===== config.mk =====
export PLATFORM = asap7
export DESIGN_NAME = branch_ckpt_ctrl
export DESIGN_NICKNAME = d
export VERILOG_FILES = /design/src/rtl/branch_ckpt_ctrl.sv
export SDC_FILE = /design/constraint.sdc
export NUM_CORES = 1
export LEC_CHECK = 0
export BUFFER_PORTS_ARGS = -buffer_cell BUFx2_ASAP7_75t_R
export CORE_MARGIN = 1.5
export CORE_UTILIZATION = 45
export CORNER = BC
export CTS_BUF_LIST = BUFx8_ASAP7_75t_R
export CTS_CLUSTER_SIZE = 10
export DETAILED_ROUTE_END_ITERATION = 12
export HOLD_SLACK_MARGIN = 5.0
export PLACE_DENSITY = 0.69
export SYNTH_ARGS = -nofsm -noshare
export SYNTH_HDL_FRONTEND = slang
export SYNTH_SLANG_ARGS = --single-unit

===== constraint.sdc =====
# times in ps, capacitances in fF
create_clock -name clock -period 1315 [get_ports clock]
set_input_delay 131.5 -clock clock [delete_from_list [all_inputs] [get_ports clock]]
set_output_delay 131.5 -clock clock [all_outputs]
set_load 0.5 [all_outputs]

===== src/rtl/branch_ckpt_ctrl.sv =====
// branch_ckpt_ctrl: free-list checkpoint buffer for in-flight branches.
// Each dispatched branch takes a snapshot of the free list into an
// age-ordered circular buffer (head = oldest, tail = next slot). Correctly
// resolved checkpoints retire in order from the head; a mispredict restores
// the free list from its snapshot and squashes it and every younger slot.
// Optional build macro: BRANCH_CKPT_PERF_EN adds saturating counters for
// mispredicts and full-buffer dispatch stalls.

`ifndef PHYS_REG_SZ_R10K
`define PHYS_REG_SZ_R10K 64
`endif

module branch_ckpt_ctrl #(
    parameter int NUM_CKPT = 8,
    parameter int FL_WIDTH = `PHYS_REG_SZ_R10K,
    parameter int ID_BITS  = $clog2(NUM_CKPT)
) (
    input  logic                clock,
    input  logic                reset,
    input  logic                alloc_req,
    input  logic [FL_WIDTH-1:0] alloc_snapshot,
    output logic                alloc_gnt,
    output logic [ID_BITS-1:0]  alloc_id,
    output logic                ckpt_full,
    input  logic                resolve_valid,
    input  logic [ID_BITS-1:0]  resolve_id,
    input  logic                resolve_mispredict,
    output logic [FL_WIDTH-1:0] free_list_restore,
    output logic                restore_flag,
    output logic [NUM_CKPT-1:0] squash_mask,
`ifdef BRANCH_CKPT_PERF_EN
    output logic [31:0]         perf_mispredicts,
    output logic [31:0]         perf_full_stalls,
`endif
    output logic [ID_BITS:0]    num_valid
);

    localparam logic [ID_BITS:0]   FULL_CNT = (ID_BITS+1)'(NUM_CKPT);
    localparam logic [ID_BITS-1:0] ID_ONE   = {{(ID_BITS-1){1'b0}}, 1'b1};

    // Number of set bits in a slot vector.
    function automatic logic [ID_BITS:0] popcount(input logic [NUM_CKPT-1:0] v);
        logic [ID_BITS:0] c;
        c = {(ID_BITS+1){1'b0}};
        for (int i = 0; i < NUM_CKPT; i++) begin
            c = c + {{ID_BITS{1'b0}}, v[i]};
        end
        return c;
    endfunction

    // Slots at the same age as k or younger (distance from head >= that of k),
    // restricted to live slots; this is exactly k..tail-1 when k is live.
    function automatic logic [NUM_CKPT-1:0] younger_or_same(
        input logic [ID_BITS-1:0]  k,
        input logic [ID_BITS-1:0]  head,
        input logic [NUM_CKPT-1:0] live
    );
        logic [NUM_CKPT-1:0] m;
        logic [ID_BITS-1:0]  rel_k;
        logic [ID_BITS-1:0]  rel_i;
        rel_k = k - head;
        m     = {NUM_CKPT{1'b0}};
        for (int i = 0; i < NUM_CKPT; i++) begin
            rel_i = ID_BITS'(i) - head;
            m[i]  = live[i] & (rel_i >= rel_k);
        end
        return m;
    endfunction

    logic [FL_WIDTH-1:0] snap_r [NUM_CKPT];
    logic [NUM_CKPT-1:0] valid_r;
    logic [NUM_CKPT-1:0] done_r;
    logic [ID_BITS-1:0]  head_r;
    logic [ID_BITS-1:0]  tail_r;
    logic [ID_BITS:0]    count_r;

    logic                hit_s;
    logic                mispred_s;
    logic                correct_s;
    logic                release_s;
    logic [NUM_CKPT-1:0] squash_s;
    logic [NUM_CKPT-1:0] valid_next_s;
    logic [NUM_CKPT-1:0] done_next_s;
    logic [ID_BITS-1:0]  head_next_s;
    logic [ID_BITS-1:0]  tail_next_s;
    logic [ID_BITS:0]    count_next_s;

    assign alloc_id  = tail_r;
    assign num_valid = count_r;

    // Resolve classification, squash set, head release and grant decision.
    always_comb begin
        hit_s     = resolve_valid & valid_r[resolve_id];
        mispred_s = hit_s & resolve_mispredict;
        correct_s = hit_s & ~resolve_mispredict;
        squash_s  = mispred_s ? younger_or_same(resolve_id, head_r, valid_r)
                              : {NUM_CKPT{1'b0}};
        // A squashed head cannot also retire this cycle.
        release_s = valid_r[head_r] & done_r[head_r] & ~squash_s[head_r];
        // A mispredict in the same cycle drops the allocation.
        alloc_gnt = alloc_req & ~ckpt_full & ~mispred_s;
    end

    // Next-state for slot flags, pointers and live count.
    always_comb begin
        valid_next_s = valid_r;
        done_next_s  = done_r;
        for (int i = 0; i < NUM_CKPT; i++) begin
            valid_next_s[i] = (valid_r[i] | (alloc_gnt & (tail_r == ID_BITS'(i))))
                              & ~(release_s & (head_r == ID_BITS'(i)))
                              & ~squash_s[i];
            done_next_s[i]  = (done_r[i] | (correct_s & (resolve_id == ID_BITS'(i))))
                              & ~(alloc_gnt & (tail_r == ID_BITS'(i)))
                              & ~(release_s & (head_r == ID_BITS'(i)))
                              & ~squash_s[i];
        end
        head_next_s  = release_s ? (head_r + ID_ONE) : head_r;
        tail_next_s  = mispred_s ? resolve_id
                                 : (alloc_gnt ? (tail_r + ID_ONE) : tail_r);
        count_next_s = count_r
                     + {{ID_BITS{1'b0}}, alloc_gnt}
                     - {{ID_BITS{1'b0}}, release_s}
                     - popcount(squash_s);
    end

    // Checkpoint storage, pointers, count and registered restore outputs.
    always_ff @(posedge clock) begin
        if (reset) begin
            for (int i = 0; i < NUM_CKPT; i++) begin
                snap_r[i] <= {FL_WIDTH{1'b0}};
            end
            valid_r           <= {NUM_CKPT{1'b0}};
            done_r            <= {NUM_CKPT{1'b0}};
            head_r            <= {ID_BITS{1'b0}};
            tail_r            <= {ID_BITS{1'b0}};
            count_r           <= {(ID_BITS+1){1'b0}};
            ckpt_full         <= 1'b0;
            restore_flag      <= 1'b0;
            free_list_restore <= {FL_WIDTH{1'b0}};
            squash_mask       <= {NUM_CKPT{1'b0}};
        end else begin
            if (alloc_gnt) begin
                snap_r[tail_r] <= alloc_snapshot;
            end
            valid_r           <= valid_next_s;
            done_r            <= done_next_s;
            head_r            <= head_next_s;
            tail_r            <= tail_next_s;
            count_r           <= count_next_s;
            ckpt_full         <= (count_next_s == FULL_CNT);
            restore_flag      <= mispred_s;
            free_list_restore <= mispred_s ? snap_r[resolve_id] : {FL_WIDTH{1'b0}};
            squash_mask       <= squash_s;
        end
    end

`ifdef BRANCH_CKPT_PERF_EN
    // Saturating event counters for mispredicts and full-buffer stalls.
    always_ff @(posedge clock) begin
        if (reset) begin
            perf_mispredicts <= 32'd0;
            perf_full_stalls <= 32'd0;
        end else begin
            if (mispred_s && (perf_mispredicts != 32'hFFFF_FFFF)) begin
                perf_mispredicts <= perf_mispredicts + 32'd1;
            end
            if (alloc_req && ckpt_full && (perf_full_stalls != 32'hFFFF_FFFF)) begin
                perf_full_stalls <= perf_full_stalls + 32'd1;
            end
        end
    end
`endif

endmodule


==> results of run 1 <==
worst reg2reg max path, delay by kind of cell, from the launching register on:
kind | cells | stage delay [ps]
adder cells (fa/ha/maj) | 4 | 210
AND/OR/NAND/NOR | 6 | 149
XOR/XNOR | 4 | 123
AO/OA/AOI/OAI | 5 | 120
flip-flops | 1 | 92
buffers and inverters | 2 | 85
power breakdown:
part | total (mW) | internal (mW) | switching (mW)
Clock | 0.531 | 0.280 | 0.251
Combinational | 0.183 | 0.0893 | 0.0941
Sequential | 0.769 | 0.748 | 0.0207
cells by family after synthesis:
logic type | Yosys count
AO/OA/AOI/OAI | 939
XOR/XNOR | 16
adder cells (fa/ha/maj) | 13
buffers and inverters | 453
flip-flops | 612
AND/OR/NAND/NOR | 847
cell usage after synthesis, drive strengths merged:
master / number / share of area (%)
AND2: 115 / 2.5
AND3: 26 / 0.57
AND4: 6 / 0.15
AO21: 113 / 2.5
AO22: 2 / 0.065
AO221: 2 / 0.073
AO31: 3 / 0.17
AOI21: 7 / 0.20
AOI211: 1 / 0.044
AOI22: 1 / 0.036
AOI221: 1 / 0.051
BUF: 277 / 6.0
DFFHQN: 612 / 44
FA: 8 / 0.41
INV: 176 / 1.9
MAJ: 5 / 0.16
NAND2: 607 / 13
NAND3: 1 / 0.040
NOR2: 14 / 0.30
NOR3: 1 / 0.040
OA21: 7 / 0.18
OA211: 623 / 18
OA22: 40 / 1.5
OA222: 51 / 2.2
OA31: 4 / 0.22
OAI21: 44 / 1.3
OAI22: 40 / 1.5
OR2: 8 / 0.17
OR3: 66 / 1.4
OR4: 3 / 0.076
XNOR2: 12 / 0.48
XOR2: 4 / 0.16
layout make-up:
| class | instances | area (sq um) | area share [%] |
|---|---|---|---|
| timing repair buffer | 175 | 13.40 | 3.224 |
| clock buffer | 80 | 14.00 | 3.368 |
| sequential | 612 | 178.5 | 42.95 |
| tap | 276 | 8.048 | 1.937 |
| inverter | 176 | 7.742 | 1.863 |
| multi-input combinational | 1815 | 192.2 | 46.26 |
| clock inverter | 27 | 1.677 | 0.4035 |
flip-flops by register name, summed over array words and instances (netlist names):
register and count:
alloc_id 3, ckpt_full 1, done_r 8, free_list_restore 64, head_r 3, num_valid 4
restore_flag 1, snap_r 512, squash_mask 8, valid_r 8
worst min path at each step:
stage | from | to | depth (start not counted) | slack, ps
finish | valid_r[1] | valid_r[1] | 1 | 42
detailed placement | valid_r[1] | valid_r[1] | 1 | 41
CTS | valid_r[1] | valid_r[1] | 1 | 42
global route | valid_r[1] | valid_r[1] | 1 | 42
global placement | valid_r[1] | valid_r[1] | 1 | 40
floorplan | valid_r[1] | valid_r[1] | 1 | 37
layer usage:
metal	up-vias	share of wire (%)	track usage (%)
M5	7	3.6	2.771
M6	4	0.011	0
M3	1976	47	19.62
M2	15370	38	23.88
M4	257	11	2.305
M1	10080	-	-
M7	-	0	0
metrics by stage:
stage	worst slack, ps	utilization (%)	hold slack (ps)	instances	cell area (sq um)
final	502.3	46.85	41.87	3161	415.5
after global routing	493.1	46.85	42.44	3161	415.5
after CTS	522.7	46.85	41.61	3161	415.5
after detailed placement	443.7	45.09	41.23	3054	399.9
after global placement	457.8	45.09	39.61	3054	399.9
after floorplan	539.3	-	37.49	2880	402.1
==> metrics.txt, run 1 <==
M2 WL 3.510 mm; first-pass GRT wire length 13.99 mm; Synth Net Count 2960; reg-to-reg startpoint head_r[1]; max_cap viols 0; largest net degree at the start of global routing 181; Hold Path Class reg -> reg; DR vias 27690; Post-Route WL 9.192 mm; # port buffers 153; CTS tree built; Worst Setup Path Type in -> reg; Hold Buf Count CTS 0; cell at the slowest stage of the critical path FAx1; Static Leak 265.5 nW; crit-path max cell delay 85 ps; final-report hold violation count 0; simple-gate portion of the synthesized area 18.51%; GRT Total Usage 9.945%; worst-case reg-to-reg path depth 21; kind of cell adding the most delay to the critical path simple AND/OR/NAND/NOR gates; Post-Synthesis Cells 2880; Final GP Congestion 0.5730; Remaining Overflow, GRT 0; site row count 110; Clock Pin Slew Worst Setup and Hold Paths 11 ps; Power Density 3570 nW/um^2; post-synthesis adder-cell area fraction 0.5692%; Area growth syn-to-layout 3.336%; setup tns final 0 ps; io pins 154; Distinct cells, synth 39; dpl hpwl 4.987 mm; M3 wire len 4.341 mm; Routed Antenna Nets 0; # setup viols final 0; DR DRC count 0; average size of a mapped cell 0.1396 sq um; crit start category primary input; Power Total 1.483 mW; Final Max Slew Viols 78; Vias/cell 8.760; Crit path depth 20; DRT Pass-1 Iters 5; H-tree depth 3; Worst VDD drop 1.086 mV; per-cell routed wire length 2.908 um; sequential area share after synthesis 44.38%; die extent in x 32.89 um; worst slew pin tran 390.6 ps; fraction of layout cells with a size suffix above 1 39.76%; WP buf/inv 3; vias in the first global route 25210; clk sinks 612; DRT iter0 DRCs 816; crit-path cells BUFx2 > BUFx3 > AND2x2 > AOI221x1 > NAND2x1 > AO31x2 > AO221x1 > NAND2x2 > FAx1 > XNOR2x2 > FAx1 > INVx1 > FAx1 > NAND2x1 > OR3x1 > AO22x1 > AND4x1 > XNOR2x2 > AND2x2 > OA211x2; Crit path top cell by count FAx1; Core Region 886.9 sq um; Root Driver BUFx8; largest family of logic cells by synthesized area compound AO/OA/AOI/OAI gates; Clock Tree Buf Depth 3; number of synthesized register bits 612; Filler Cells Inserted 4172; CP endpoint kind flop; initial core utilization 45.34%; Final Cycle Share 61.80%; Yosys warnings 1; Mapped Area 402.1 sq um; complex-gate fraction of the synthesized area 27.97%; cts bufs inserted 74; Ant. Diodes 0; Highest Clock Rate 1231 MHz; Die H 32.89 um; Setup crit end ckpt_full; worst setup path startpoint resolve_id[2]; die area 1082 sq um; Clock Latency Late Sink 71 ps; Final Net Count 2934; CP required 1380 ps; outcome finished, violations left; setup bufs post-CTS 0; commonest non-fill, non-tap cell in the layout OA211x2; XOR/XNOR Fraction of Synth Area 0.6381%; R2R Path End ckpt_full; most frequent cells in the layout OA211x2 (623), DFFHQNx1 (612), NAND2x1 (604), INVx1 (195), BUFx2 (151); Rel. slew slack -22.07%; M4 WL 1.003 mm; cts repair resizes 0; CP Data Arrival Time 878 ps; unrepaired setup endpoints after global routing false; Max FO, Critical Path 63; post-layout min period 812.7 ps; failing checks max-slew violations; skew final 5.558 ps; reg2reg setup slack 533 ps
Note: power is estimated with default switching activity, not from simulation.
==> run 2: changes to the inputs <==
--- a/config.mk
+++ b/config.mk
@@ -5,6 +5,7 @@
 export SDC_FILE = /design/constraint.sdc
 export NUM_CORES = 1
 export LEC_CHECK = 0
+export ABC_AREA = 1
 export BUFFER_PORTS_ARGS = -buffer_cell BUFx2_ASAP7_75t_R
 export CORE_MARGIN = 1.5
 export CORE_UTILIZATION = 45
==> constraint.sdc (replaced) <==
# times in ps, capacitances in fF
create_clock -name clock -period 760 [get_ports clock]
set_input_delay 76 -clock clock [delete_from_list [all_inputs] [get_ports clock]]
set_output_delay 76 -clock clock [all_outputs]
set_load 0.5 [all_outputs]
==> metrics.txt, run 2 <==
outcome completed (was finished, violations left); per-cell routed wire length 2.717 um (was 2.908 um); Vias/cell 7.900 (was 8.760); dpl hpwl 5.058 mm (was 4.987 mm); first-pass GRT wire length 12.63 mm (was 13.99 mm); clk sinks 612 (unchanged); Root Driver BUFx8 (unchanged); Clock Tree Buf Depth 3 (unchanged); M4 WL 794 um (was 1.003 mm); ys flop type DFFHQNx1 (unchanged); unrepaired setup endpoints after global routing false (unchanged); DR vias 24320 (was 27690); reg-to-reg startpoint head_r[0] (was head_r[1]); Async SR Flop Fraction 0% (unchanged); Final GP Congestion 0.5611 (was 0.5730); Rel. slew slack 24.37% (was -22.07%); crit start category flop (was primary input); Power Density 5890 nW/um^2 (was 3570 nW/um^2); post-layout min period 533.0 ps; number of placed instances, taps included 2972 (was 3054); # setup viols final 0 (unchanged); initial core utilization 45.60% (was 45.34%); # port buffers 153 (unchanged); reg2reg setup slack 227 ps (was 533 ps); die area 1057 sq um (was 1082 sq um); cts repair resizes 0 (unchanged); post-synth top area share 45.52% (was 44.38%); area occupied by multi-input gates 155.8 sq um (was 192.2 sq um); Worst Setup Path Type reg -> reg (was in -> reg); skew final 4.925 ps (was 5.558 ps); io pins 154 (unchanged); vias in the first global route 22450 (was 25210); Die H 32.52 um (was 32.89 um); commonest non-fill, non-tap cell in the layout INVx1 (was OA211x2); worst-case reg-to-reg path depth 19 (was 21); Clock Latency Late Sink 69 ps (was 71 ps); pre-CTS setup slack 173.8 ps (was 443.7 ps); worst slew pin tran 242.0 ps (was 390.6 ps); CP Data Arrival Time 594 ps (was 878 ps); Ant. Diodes 0 (unchanged); Clock Pin Slew Worst Setup and Hold Paths 12 ps (was 11 ps); sequential area share after synthesis 45.52% (was 44.38%); Synth Net Count 2803 (was 2960); Final Max Slew Viols 0 (was 78); largest net degree at the start of global routing 86 (was 181); Setup WS post-layout 227.0 ps (was 502.3 ps); Highest Clock Rate 1876 MHz; Final Net Count 2857 (was 2934); Max FO, Critical Path 9 (was 63); max_cap viols 0 (unchanged); M3 wire len 4.097 mm (was 4.341 mm); R2R Path End ckpt_full (unchanged); Post-Synthesis Cells 2723 (was 2880); top cells by area, synth DFFHQNx1 (46%), OAI22x1 (17%), AO22x1 (9.2%) (was DFFHQNx1 (44%), OA211x2 (18%), NAND2x1 (13%)); WHS Path Cells 2 (was 1); Hold Buf Count CTS 0 (unchanged); Distinct cells, synth 40 (was 39); count leader, synth INVx1 (was OA211x2); number of synthesized register bits 612 (unchanged); Core Region 859.8 sq um (was 886.9 sq um); Routed Antenna Nets 0 (unchanged); max reg flops 512 (unchanged); Sequential cell area 178.5 sq um (unchanged); largest area contributor in the netlist DFFHQNx1 (unchanged); setup bufs post-CTS 0 (unchanged); M2 WL 3.266 mm (was 3.510 mm); fraction of layout cells with a size suffix above 1 21.16% (was 39.76%); Static Leak 228.5 nW (was 265.5 nW); DR DRC count 0 (unchanged); site row count 108 (was 110); DRT iter0 DRCs 488 (was 816); DRT Pass-1 Iters 4 (was 5); Post-synth top cells INVx1 (695), DFFHQNx1 (612), OAI22x1 (448), AO22x1 (274), OA21x2 (204) (was OA211x2 (623), DFFHQNx1 (612), NAND2x1 (606), BUFx2 (196), INVx1 (175)); Final Cycle Share 70.13%; Filler Cells Inserted 4000 (was 4172); final-report hold violation count 0 (unchanged); Hold Crit Start alloc_snapshot[18] (was valid_r[1]); CP required 821 ps (was 1380 ps); hold endpoint snap_r[3][18] (was valid_r[1]); Worst VDD drop 1.706 mV (was 1.086 mV); GRT Total Usage 9.258% (was 9.945%); Largest regs snap_r (512), free_list_restore (64) (unchanged); CP endpoint kind flop (unchanged); cts bufs inserted 74 (unchanged); Hold Path Class in -> reg (was reg -> reg); Area growth syn-to-layout 2.655% (was 3.336%); most flop-heavy register snap_r (unchanged); Remaining Overflow, GRT 0 (unchanged); H-tree depth 3 (unchanged); Post-Route WL 8.364 mm (was 9.192 mm); uppermost routed layer M5; Yosys warnings 1 (unchanged); die extent in x 32.52 um (was 32.89 um); CTS tree built (unchanged); average size of a mapped cell 0.1440 sq um (was 0.1396 sq um); most frequent cells in the layout INVx1 (712), DFFHQNx1 (612), OAI22x1 (448), AO22x1 (274), OA21x2 (204) (was OA211x2 (623), DFFHQNx1 (612), NAND2x1 (604), INVx1 (195), BUFx2 (151)); setup tns final 0 ps (unchanged); Mapped Area 392.1 sq um (was 402.1 sq um); Non-Filler Instances 3078 (was 3161)
-- run 2: power by group --
group	total, mW	switching [mW]	internal (mW)
Clock	0.910	0.426	0.484
Sequential	1.28	0.0209	1.26
Combinational	0.181	0.130	0.0504
Total	2.37	0.577	1.79
-- run 2: worst max path at each step --
stage,start,to,depth (start not counted)
2_1_floorplan,resolve_id[0],ckpt_full,21
3_3_place_gp,resolve_id[1],ckpt_full,21
3_5_place_dp,resolve_id[1],ckpt_full,21
4_1_cts,head_r[0],ckpt_full,19
5_1_grt,head_r[0],ckpt_full,16
6_report,head_r[0],ckpt_full,19
-- run 2: cells by family (layout without fill, tap and decap cells) --
group	Yosys count	in the layout	share of synthesized area, %
xor gates and xnor gates	14	14	0.5727
buffers and inverters	901	985	14.89
AOI/OAI and AO/OA	1043	1043	35.00
and+or+nand+nor	144	144	3.577
DFF	612	612	45.52
adders and majority gates	9	9	0.4499
-- run 2: layout make-up --
cell class                 instances  share of cell area (%)
clock inverter                    26                  0.3550
multi-input combinational       1210                   38.71
timing repair buffer             180                   3.517
clock buffer                      80                   3.478
inverter                         699                   7.636
tap                              271                   1.963
sequential                       612                   44.34
-- run 2: metrics by stage --
| stage | util, % | hold slack (ps) | total power [mW] | instance area, sq um |
|---|---|---|---|---|
| 4_1_cts | 46.82 | 16.11 | 2.377 | 402.5 |
| 3_5_place_dp | 45.02 | 34.29 | 1.496 | 387.1 |
| 5_1_grt | 46.82 | 16.42 | 2.426 | 402.5 |
| 3_3_place_gp | 45.02 | 34.06 | 1.494 | 387.1 |
| 6_report | 46.82 | 21.26 | 2.371 | 402.5 |
| 2_1_floorplan | - | 33.36 | 1.498 | 392.1 |
-- run 2: critical path, cell delays in order, from the launching register on --
cell and delay [ps]:
DFFHQNx1 66, NOR2x1 32, FAx1 37, XNOR2x2 41, NAND2x1 12, AOI211x1 23
AOI21x1 18, INVx1 11, NAND3x1 22, NAND2x2 20, FAx1 27, XNOR2x2 31
FAx1 36, INVx1 14, FAx1 44, AND2x2 27, AOI21x1 13, OAI21x1 10
AOI21x1 15, AND3x1 19
-- run 2: per-layer routing --
metal	vias up	global-route usage, %
M7	-	0
M6	0	0
M5	0	1.904
M4	214	2.182
M3	1332	18.90
M2	13530	21.97
M1	9244	-
